===== src/rtl/ebus_xfer.sv =====
// EBUS transfer controller: sequences device select, function code, the
// demand/transfer handshake and the timeout for one EBOX<->device transfer.
module ebus_xfer #(
    parameter int TIMEOUT_CYCLES = 64,
    parameter int DEV_W          = 7
) (
    input  logic             masterClk,
    input  logic             CROBAR,
    input  logic             start,
    input  logic             isRead,
    input  logic [2:0]       funcCode,
    input  logic [DEV_W-1:0] devSel,
    input  logic [35:0]      wrData,
    output logic             busy,
    output logic             done,
    output logic             timeout,
    output logic [35:0]      rdData,
    output logic [DEV_W-1:0] ebusCS,
    output logic [2:0]       ebusFunc,
    output logic             ebusDemand,
    output logic [35:0]      ebusDataOut,
    output logic             ebusDataOE,
    input  logic             ebusXfer,
    input  logic [35:0]      ebusDataIn
);

    // Counter must hold TIMEOUT_CYCLES-1; one spare bit keeps odd sizes safe.
    localparam int CNT_W = $clog2(TIMEOUT_CYCLES) + 1;
    localparam logic [CNT_W-1:0] CNT_LAST = CNT_W'(TIMEOUT_CYCLES - 1);
    localparam logic [CNT_W-1:0] CNT_ONE  = CNT_W'(1);
    localparam logic [CNT_W-1:0] CNT_ZERO = '0;

    typedef enum logic [2:0] {
        S_IDLE    = 3'd0,
        S_SETUP   = 3'd1,
        S_DEMAND  = 3'd2,
        S_RELEASE = 3'd3,
        S_FINISH  = 3'd4
    } state_t;

    state_t             state_q, state_d;
    logic               is_read_q, is_read_d;
    logic [2:0]         func_q, func_d;
    logic [DEV_W-1:0]   dev_q, dev_d;
    logic [35:0]        wr_data_q, wr_data_d;
    logic [35:0]        rd_data_q, rd_data_d;
    logic [CNT_W-1:0]   cnt_q, cnt_d;
    logic               abort_q, abort_d;
    logic               drive_bus;

    // State register and latched transfer fields; CROBAR clears everything.
    always_ff @(posedge masterClk) begin
        if (CROBAR) begin
            state_q   <= S_IDLE;
            is_read_q <= 1'b0;
            func_q    <= '0;
            dev_q     <= '0;
            wr_data_q <= '0;
            rd_data_q <= '0;
            cnt_q     <= '0;
            abort_q   <= 1'b0;
        end else begin
            state_q   <= state_d;
            is_read_q <= is_read_d;
            func_q    <= func_d;
            dev_q     <= dev_d;
            wr_data_q <= wr_data_d;
            rd_data_q <= rd_data_d;
            cnt_q     <= cnt_d;
            abort_q   <= abort_d;
        end
    end

    // Next-state logic: handshake sequencing, timeout counting, read capture.
    always_comb begin
        state_d   = state_q;
        is_read_d = is_read_q;
        func_d    = func_q;
        dev_d     = dev_q;
        wr_data_d = wr_data_q;
        rd_data_d = rd_data_q;
        cnt_d     = cnt_q;
        abort_d   = abort_q;

        case (state_q)
            S_IDLE: begin
                // Requests are only taken here; a start elsewhere is dropped.
                if (start) begin
                    is_read_d = isRead;
                    func_d    = funcCode;
                    dev_d     = devSel;
                    wr_data_d = wrData;
                    state_d   = S_SETUP;
                end
            end
            S_SETUP: begin
                cnt_d   = CNT_ZERO;
                abort_d = 1'b0;
                state_d = S_DEMAND;
            end
            S_DEMAND: begin
                cnt_d = cnt_q + CNT_ONE;
                // A late acknowledge still wins over the timeout in the same cycle.
                if (ebusXfer) begin
                    if (is_read_q) begin
                        rd_data_d = ebusDataIn;
                    end
                    cnt_d   = CNT_ZERO;
                    state_d = S_RELEASE;
                end else if (cnt_q == CNT_LAST) begin
                    abort_d = 1'b1;
                    if (is_read_q) begin
                        rd_data_d = '0;
                    end
                    state_d = S_FINISH;
                end
            end
            S_RELEASE: begin
                cnt_d = cnt_q + CNT_ONE;
                // Captured read data is kept even if the device never lets go.
                if (!ebusXfer) begin
                    state_d = S_FINISH;
                end else if (cnt_q == CNT_LAST) begin
                    abort_d = 1'b1;
                    state_d = S_FINISH;
                end
            end
            S_FINISH: begin
                state_d = S_IDLE;
            end
            default: begin
                state_d = S_IDLE;
            end
        endcase
    end

    // Bus and status outputs decoded from the registered state.
    always_comb begin
        drive_bus   = (state_q == S_SETUP) || (state_q == S_DEMAND) ||
                      (state_q == S_RELEASE);
        busy        = (state_q != S_IDLE);
        done        = (state_q == S_FINISH);
        timeout     = (state_q == S_FINISH) && abort_q;
        ebusDemand  = (state_q == S_DEMAND);
        ebusCS      = drive_bus ? dev_q : '0;
        ebusFunc    = drive_bus ? func_q : 3'b000;
        ebusDataOE  = drive_bus && !is_read_q;
        ebusDataOut = (drive_bus && !is_read_q) ? wr_data_q : 36'h0;
        rdData      = rd_data_q;
    end

endmodule


===== config.mk =====
export PLATFORM = asap7
export DESIGN_NAME = ebus_xfer
export DESIGN_NICKNAME = d
export VERILOG_FILES = /design/src/rtl/ebus_xfer.sv
export SDC_FILE = /design/constraint.sdc
export NUM_CORES = 1
export LEC_CHECK = 0
export BUFFER_PORTS_ARGS = -buffer_cell BUFx4_ASAP7_75t_R
export CAP_MARGIN = 10
export CORE_MARGIN = 1.2
export CORE_UTILIZATION = 51
export CORNER = WC
export DETAILED_ROUTE_END_ITERATION = 12
export GPL_TIMING_DRIVEN = 0
export PLACE_DENSITY = 0.84
export SETUP_SLACK_MARGIN = 50.0
export SLEW_MARGIN = 20
export SYNTH_ARGS = -nofsm -noshare
export SYNTH_HDL_FRONTEND = slang
export SYNTH_SLANG_ARGS = --single-unit

===== constraint.sdc =====
# times in ps, capacitances in fF
create_clock -name masterClk -period 520 [get_ports masterClk]
set_input_delay 104 -clock masterClk [delete_from_list [all_inputs] [get_ports masterClk]]
set_output_delay 104 -clock masterClk [all_outputs]
set_load 2 [all_outputs]

==> results by group, run 1 <==
Yosys
  • Syn avg cell area: 0.135 sq um
  • Synth warnings: 1
  • Top post-synthesis cells by area: DFFHQNx1 45%, OA211x2 9.5%, AO22x2 7.4%
  • Cells after Synth: 453
  • Synth cell types: 26
  • Post-synth top area share: between 40% and 50%
  • Mapped cell area: roughly 61 sq um
  • Syn_nets: 540
  • Synth Register Bits: between 90 and 100
  • Seq/Total Area, Yosys: 44.8%
  • Synth area leader: DFFHQNx1

STA
  • Relative slew slack: around 70%
  • # setup viols final: 37
  • Tightest Pin Transition: 91.0 ps
  • Achievable clock frequency: roughly 1800 MHz
  • Setup ws final: -21.6 ps
  • Fin crit share: 104%
  • Min cycle time layout: 542 ps
  • Max-slew violations: 0
  • RSZ-0062 raised after global routing: yes
  • Clock skew: around 6.8 ps
  • Smallest hold slack: 34.0 ps
  • Final Hold Viols: 0

Critical path
  • CP Launch Type: flop
  • Crit-path cells: BUFx6f > AND2x4 > OR3x1 > BUFx6f > BUFx12f > NOR2x2 > BUFx6f
  • CP dominant cell by count: BUFx6f
  • Crit path required time: 416 ps
  • Critical Path End Type: primary output
  • Max stage delay on crit path: 94 ps
  • Critical Path Fanout Max: 7
  • Crit path max-delay cell type: DFFHQNx1
  • CP arrival: 438 ps
  • Critical path type: flop to primary output

Drt
  • M3 WL: 728 um
  • Vias per std cell: 6.48
  • DRT M2 WL: 511 um
  • Total routed wirelength: 1510 um
  • DRC errors left: 0
  • Routed via count: 4785
  • First drt pass iteration count: 4
  • M4 WL post-DR: about 130 um
  • First DRT Iteration DRCs: 90
  • Antenna-violating nets left: 0
  • Routed WL per cell: 2.05 um

GRT
  • First-pass GRT wire length: between 2000 and 2500 um
  • Vias in the first global route: approximately 4600
  • Total GRT Usage: 9.86%
  • Largest net degree at the start of global routing: 17
  • Total global routing overflow: 0

Layout
  • Share of layout cells above drive strength 1: 65.8%
  • Finished Layout Cells: 738
  • Final core utilization: 79.7%
  • Antenna Cells: 0
  • Filler instances: 501
  • P&R area growth vs syn: 49.1%
  • Layout Nets: 742

Place
  • Place WS: 4.92 ps
  • Gpl congestion: ~0.56
  • DP HPWL: 1090 um
  • DP Cell Count: about 700
  • Input/output buffers: approximately 170

Clocking
  • Clock transition at path regs: 43 ps
  • Hold-fix buffers, CTS: 0
  • Clock Sinks: 94
  • Num CTS Buffers: 9
  • Max Root-Sink Buffers: 2
  • H-tree lvl count: 3
  • CTS root buffer: BUFx4
  • TritonCTS clock tree: built
  • Skew-Pair Late Insertion Delay: 96 ps

Floorplan
  • Initial cell density of the core: between 50% and 60%
  • Die Wd: 13.3 um
  • Cell Rows: 39
  • DIE AREA: approximately 180 sq um
  • Core box area: 114 sq um
  • Ports: 174
  • Die Y: 13.3 um

Pwr
  • Leak pwr: 1.50 uW
  • Peak supply drop: 2.85 mV
  • PD cells: 4790 mW/mm^2
  • Total Power: 437 uW

Run status
  • Outcome: finished with violations
  • Failing checks: negative setup slack

Run
  • Max Cap Viol: 0

Min path
  • Hold Crit Class: primary input to flop
==> power breakdown <==
group          total [uW]  internal [uW]  switching [uW]
Sequential            197            185            12.5
Combinational         141           81.7            58.3
Clock                98.5           38.4            60.1
==> synth_stat cells <==
library cell / n
NOR2x1: 48
AND3x1: 7
BUFx4f: 2
OAI21x1: 3
XOR2x2: 2
AOI211x1: 3
OA211x2: 50
NOR3x1: 2
MAJx2: 1
DFFHQNx1: 94
AND4x1: 2
AO21x1: 4
BUFx12f: 4
BUFx3: 16
AO22x2: 31
OR4x1: 4
NAND2x1: 50
AND2x2: 4
OA21x2: 2
AO32x1: 1
BUFx2: 59
OR2x2: 3
INVx1: 47
OR3x1: 6
BUFx6f: 2
AO22x1: 6
==> layout make-up <==
type | count | area, sq um | share of cell area [%]
flip-flops and latches | 94 | 27.4 | 30.1
repair buffers | 191 | 22.1 | 24.3
multi-input cells | 229 | 27.3 | 29.9
clock buffers | 11 | 1.24 | 1.36
plain buffers | 83 | 8.18 | 8.97
clock inverters | 5 | 0.496 | 0.544
well taps | 78 | 2.27 | 2.50
inverters | 47 | 2.16 | 2.37
==> worst paths after layout <==
check,slack (ps),start,cells past startpoint,endpoint
min reg2reg,86,abort_q,1,abort_q
max reg2reg,66,state_q[1],9,rdData[10]
max,-22,state_q[0],7,ebusDataOut[28]
min,34,CROBAR,2,cnt_q[0]
==> sequential cells by signal, indices dropped and copies added (netlist names) <==
| signal | flops |
|---|---|
| cnt_q | 7 |
| state_q | 3 |
| rdData | 36 |
| dev_q | 7 |
| wr_data_q | 36 |
| abort_q | 1 |
| func_q | 3 |
| is_read_q | 1 |
==> worst max-delay path, delay by kind of cell (launching register included) <==
family / cells / cell delay, ps
and+or+nand+nor: 3 / 98
buffers and inverters: 4 / 147
DFF: 1 / 94
==> through the flow <==
step | instance area [sq um] | setup TNS [ps]
floorplan | 61.1 | 0
global placement | 80.9 | 0
detailed placement | 80.9 | 0
CTS | 88.5 | -830
global route | 91.1 | -1144
finish | 91.1 | -625
==> metal layers <==
metal  GRT usage, %  vias up
M1                -     1856
M6                0        0
M2             20.0     2467
M3             19.3      316
M7                0        -
M4             2.84      144
M5             6.23        2
==> cells by family after synthesis <==
logic type	Yosys count	share of synthesized area (%)
buffers and inverters	130	15.3
AND/OR/NAND/NOR	126	18.4
AO/OA/AOI/OAI	100	20.7
flip-flops	94	44.8
XOR/XNOR	2	0.525
adder cells (fa/ha/maj)	1	0.215
==> placed cells by master, fill, tap and decap left out, drive strengths merged, types with 2 or more instances in the layout <==
cell type | synthesis | routed
AND4 | 2 | 2
OA211 | 50 | 50
OR2 | 3 | 3
OR4 | 4 | 4
INV | 47 | 52
OAI21 | 3 | 3
AO22 | 37 | 37
NOR2 | 48 | 48
NOR3 | 2 | 2
AO21 | 4 | 4
OA21 | 2 | 2
XOR2 | 2 | 2
AOI211 | 3 | 3
OR3 | 6 | 6
DFFHQN | 94 | 94
BUF | 83 | 285
AND3 | 7 | 7
NAND2 | 50 | 50
AND2 | 4 | 4
==> what timing repair did <==
action                     in CTS  in global routing
setup buffers                   9                  6
cloned                          5                  0
resized for setup             138                 56
pin swaps                       1                  2
setup endpoints to repair      49                 49
No activity file was read; power rests on OpenSTA's default activity.
==> inputs of run 2 (changes only) <==
Settings changed: CORE_UTILIZATION 51 to 46, CTS_CLUSTER_DIAMETER set to 40, PLACE_DENSITY 0.84 to 0.8, RECOVER_POWER set to 100.
Clock period 520 ps to 492 ps, I/O delays scaled along.
==> run 2 against run 1 <==
Compared with the run above: critical endpoint is now ebusDataOut[9]; critical path type unchanged; the run still ends with negative setup slack unresolved; global-route usage shrank 0.63 points; largest power group unchanged; die area rose by 8.9%; setup slack worse by 27 ps; via count down 1.7%; sequential share of layout area grew 0.64 points; largest cell class unchanged.
==> results by group, run 2 (synthesized netlist as in run 1, its figures left out) <==
Run status
  • Outcome: finished with violations
  • Failing checks: negative setup slack

Clocking
  • CTS root buffer: BUFx4
  • Max Root-Sink Buffers: 2
  • Num CTS Buffers: 9
  • Hold-fix buffers, CTS: 0
  • TritonCTS clock tree: built
  • Clock transition at path regs: about 38 ps
  • Skew-Pair Late Insertion Delay: 94 ps
  • Clock Sinks: 94
  • H-tree lvl count: 3

Critical path
  • CP Launch Type: flop
  • CP arrival: ~440 ps
  • Critical Path End Type: primary output
  • Critical Path Fanout Max: 7
  • Crit path required time: between 300 and 400 ps
  • Critical path type: flop to primary output

Layout
  • Antenna Cells: 0
  • P&R area growth vs syn: 46.0%
  • Commonest non-fill, non-tap cell in the layout: BUFx4
  • Layout Nets: between 700 and 800
  • Most frequent cells in the layout: 142 x BUFx4, 94 x DFFHQNx1, 62 x BUFx2
  • Filler instances: 628
  • Share of layout cells above drive strength 1: 62.7%
  • Final core utilization: 68.7%

Drt
  • First DRT Iteration DRCs: 88
  • M3 WL: between 600 and 700 um
  • Total routed wirelength: roughly 1500 um
  • Routed via count: between 4000 and 5000
  • Antenna-violating nets left: 0
  • Vias per std cell: 6.37
  • Routed WL per cell: around 2 um
  • First drt pass iteration count: 2
  • DRC errors left: 0
  • M4 WL post-DR: 134 um
  • DRT M2 WL: 508 um

STA
  • # setup viols final: 47
  • Setup ws final: -48.1 ps
  • Tightest Pin Transition: about 90 ps
  • Relative slew slack: a little under three quarters
  • Clock skew: 5.57 ps
  • RSZ-0062 raised after global routing: yes
  • Min cycle time layout: 540 ps
  • Achievable clock frequency: 1850 MHz
  • Final Hold Viols: 0
  • Final TNS setup: -1902 ps
  • Max-slew violations: 0
  • Fin crit share: 110%

Pwr
  • PD cells: 4940 mW/mm^2
  • Peak supply drop: 1.77 mV
  • Leak pwr: 1.46 uW

GRT
  • Vias in the first global route: around 4700
  • Total global routing overflow: 0
  • Largest net degree at the start of global routing: 14
  • Total GRT Usage: 9.22%
  • First-pass GRT wire length: 2280 um

Floorplan
  • Core box area: 130 sq um
  • Ports: 174
  • Die Y: 13.9 um
  • DIE AREA: 194 sq um
  • Die Wd: 13.9 um
  • Cell Rows: 42
  • Initial cell density of the core: a little under half

Run
  • Max Cap Viol: 0

Place
  • Input/output buffers: 171
  • Place WS: -17.1 ps
  • DP HPWL: 1090 um
  • Gpl congestion: approximately 0.53

Min path
  • Hold Crit Class: primary input to flop
run 2: cell type report:
type	instances	area (sq um)	area share, %
flip-flops and latches	94	27.4	30.7
multi-input cells	229	26.2	29.4
repair buffers	188	21.3	23.9
plain buffers	83	8.31	9.31
well taps	84	2.45	2.75
inverters	47	2.11	2.37
clock buffers	13	1.34	1.50
clock inverters	1	0.0729	0.0817
run 2: through the flow:
step / cells / hold WS [ps] / cell area, sq um / total power (uW)
global placement: 708 / 85.3 / 81.0 / 321
detailed placement: 708 / 86.2 / 81.0 / 322
floorplan: 453 / 81.4 / 61.1 / 286
global route: 739 / 23.0 / 89.2 / 454
CTS: 736 / 28.2 / 88.2 / 438
finish: 739 / 31.4 / 89.2 / 441
run 2: path summary, 6_finish.rpt:
check / start / end / slack [ps] / cells after the start
max: state_q[0] / ebusDataOut[9] / -48 / 7
min: CROBAR / cnt_q[0] / 31 / 2
max reg2reg: state_q[0] / wr_data_q[13] / 52 / 9
min reg2reg: abort_q / abort_q / 85 / 1
run 2: power breakdown:
part / leakage [uW] / total (uW) / internal (uW) / switching [uW]
registers: 0.250 / 208 / 195 / 11.9
clock network: 0.0230 / 92.3 / 37.8 / 54.5
logic: 1.18 / 141 / 82.4 / 57.5
total: 1.46 / 441 / 316 / 124
run 2: critical path: stages, from the launching register on:
cell and delay, ps:
DFFHQNx1 93, BUFx6f 37, AND2x4 29, OR3x1 54, BUFx6f 45, BUFx12f 39
NOR2x2 16, BUFx6f 26
run 2: timing repair:
item | 4_1_cts | 5_1_grt
setup endpoints to repair | 50 | 81
gates resized for setup | 139 | 21
pin swaps | 2 | 2
setup buffers | 9 | 3
gates cloned | 5 | 0
run 2: per-layer routing:
metal,track usage (%),vias up
M5,6.11,2
M6,0,2
M2,18.5,2403
M7,0,-
M1,-,1848
M3,17.9,312
M4,3.07,138
==> inputs of run 3 (changes only) <==
Settings changed: CORE_UTILIZATION 46 to 45, PLACE_DENSITY 0.8 to 0.79, RECOVER_POWER 100 to not set.
==> run 3 against run 2 <==
Compared with the run above: the flow still finishes with violations (negative setup slack); clock power increased by 41%; count of clock-buffer cells in the layout rose by 2; final cell count grew 2.0%; fmax is 0.33% higher; combinational power is 4% higher; sequential share of layout area shrank 1.2 points; first-iteration DRC count is 18% lower; register-to-register slack got worse by 29 ps; largest power group unchanged.
==> results by group, run 3 (synthesized netlist as in run 1, its figures left out) <==
Run status
  • Outcome: finished with violations
  • Failing checks: negative setup slack

STA
  • Max-slew violations: 0
  • Min cycle time layout: 538 ps
  • Clock skew: 6.74 ps
  • Achievable clock frequency: 1860 MHz
  • Fin crit share: 109%
  • Smallest hold slack: 33.6 ps
  • Setup ws final: -46.4 ps
  • # setup viols final: 48
  • RSZ-0062 raised after global routing: yes
  • Tightest Pin Transition: 87.3 ps
  • Relative slew slack: between 70% and 80%
  • Final Hold Viols: 0

Layout
  • P&R area growth vs syn: 52.0%
  • Share of layout cells above drive strength 1: 65.2%
  • Layout Nets: roughly 750
  • Antenna Cells: 0
  • Filler instances: 653
  • Most frequent cells in the layout: 141 x BUFx4, 94 x DFFHQNx1, 63 x BUFx2
  • Commonest non-fill, non-tap cell in the layout: BUFx4

GRT
  • Total global routing overflow: 0
  • Largest net degree at the start of global routing: 15
  • Vias in the first global route: 4449
  • First-pass GRT wire length: 2210 um
  • Total GRT Usage: 8.86%

Drt
  • Routed WL per cell: 2.02 um
  • DRC errors left: 0
  • Total routed wirelength: ~1500 um
  • First drt pass iteration count: 3
  • First DRT Iteration DRCs: 72
  • Vias per std cell: 6.37
  • DRT M2 WL: 535 um
  • M3 WL: 701 um
  • Routed via count: 4800
  • Antenna-violating nets left: 0
  • M4 WL post-DR: about 140 um

Critical path
  • Crit path required time: approximately 400 ps
  • Max stage delay on crit path: 93 ps
  • CP Launch Type: flop
  • CP dominant cell by count: BUFx6f
  • Critical path type: flop to primary output
  • CP arrival: roughly 440 ps
  • Critical Path Fanout Max: 6
  • R2R setup slack: 22 ps
  • Crit path max-delay cell type: DFFHQNx1
  • Critical Path End Type: primary output
  • Reg2Reg Depth: 12
  • Reg-to-Reg End: rdData[28]
  • Crit-path cells: BUFx6f > AND2x4 > OR3x1 > BUFx6f > BUFx6f > NOR2x1 > BUFx4
  • Worst r2r src: state_q[0]

Floorplan
  • Initial cell density of the core: between 40% and 50%
  • Ports: about 170
  • Core box area: 132 sq um
  • DIE AREA: just under 200 sq um
  • Die Y: between 10 and 15 um
  • Cell Rows: 42
  • Die Wd: 14.1 um

Clocking
  • TritonCTS clock tree: built
  • CTS root buffer: BUFx4
  • Hold-fix buffers, CTS: 0
  • H-tree lvl count: 3
  • Skew-Pair Late Insertion Delay: 95 ps
  • Num CTS Buffers: 9
  • Max Root-Sink Buffers: 2
  • Clock transition at path regs: between 40 and 50 ps
  • Clock Sinks: 94

Pwr
  • Net switching power: 128 uW
  • Total Power: around 490 uW
  • Leak pwr: 1.58 uW
  • Combinational share of power: 30.3%
  • Clock power share: 26.9%
  • Switching share of power: 26.4%
  • Int Power: 355 uW
  • Peak supply drop: 2.36 mV
  • PD cells: between 5000 and 6000 mW/mm^2
  • Seq pwr share: 42.8%

Min path
  • Hold Path End: abort_q
  • Hold path startpoint: CROBAR
  • Hold Crit Class: primary input to flop
  • Worst Hold Depth: 2

Place
  • DP HPWL: 1080 um
  • Gpl congestion: 0.551
  • Input/output buffers: 171
  • Place WS: -19.3 ps

Run
  • Max Cap Viol: 0
==> run 3: how the worst max path moves through the flow <==
stage | endpoint | slack [ps] | startpoint | cells past startpoint
floorplan | ebusDataOut[10] | 40 | state_q[0] | 6
finish | ebusDataOut[13] | -46 | state_q[0] | 7
detailed placement | ebusDataOut[17] | -19 | state_q[0] | 7
CTS | ebusDataOut[14] | -50 | state_q[0] | 8
global placement | ebusDataOut[6] | -17 | state_q[0] | 7
global route | ebusDataOut[6] | -64 | state_q[0] | 8
==> run 3: critical path: cells and delay by family, from the launching register on <==
| kind | cells | cell delay (ps) |
|---|---|---|
| simple gates | 3 | 96 |
| flops | 1 | 93 |
| buf+inv | 4 | 152 |
==> run 3: power groups by stage <==
stage | Sequential [uW] | Clock [uW] | Combinational [uW]
finish | 208 | 130 | 147
detailed placement | 212 | 0 | 110
global placement | 212 | 0 | 109
global route | 208 | 138 | 152
floorplan | 211 | 0 | 74.7
CTS | 206 | 132 | 133
==> run 3: per-layer routing <==
metal | track usage (%) | vias up | share of wire (%)
M7 | 0 | - | 0
M6 | 0 | 2 | 0
M5 | 6.02 | 2 | 9.8
M4 | 2.78 | 135 | 8.9
M3 | 16.6 | 319 | 46
M2 | 18.5 | 2466 | 35
M1 | - | 1876 | -
==> run 3: what timing repair did <==
item,in CTS,in global routing
gates cloned,4,5
gates resized for setup,110,85
endpoints found under the setup margin,50,81
setup buffers,8,14
pin swaps,2,5
==> run 3: layout make-up <==
class / count / area (sq um) / area share, %
tap: 84 / 2.45 / 2.64
inverter: 47 / 2.07 / 2.23
timing repair buffer: 202 / 23.1 / 24.9
buffer: 83 / 8.75 / 9.42
multi-input combinational: 229 / 26.8 / 28.8
clock buffer: 15 / 2.35 / 2.53
sequential: 94 / 27.4 / 29.5
==> run 3: per-stage QoR <==
stage | setup TNS, ps | instances | instance area [sq um] | utilization (%)
after floorplan | 0 | 453 | 61.1 | -
after global placement | -355 | 708 | 81.0 | 61.6
final | -1573 | 754 | 92.9 | 70.6
after detailed placement | -459 | 708 | 81.0 | 61.6
after global routing | -2434 | 754 | 92.9 | 70.6
after CTS | -1844 | 735 | 88.2 | 67.0
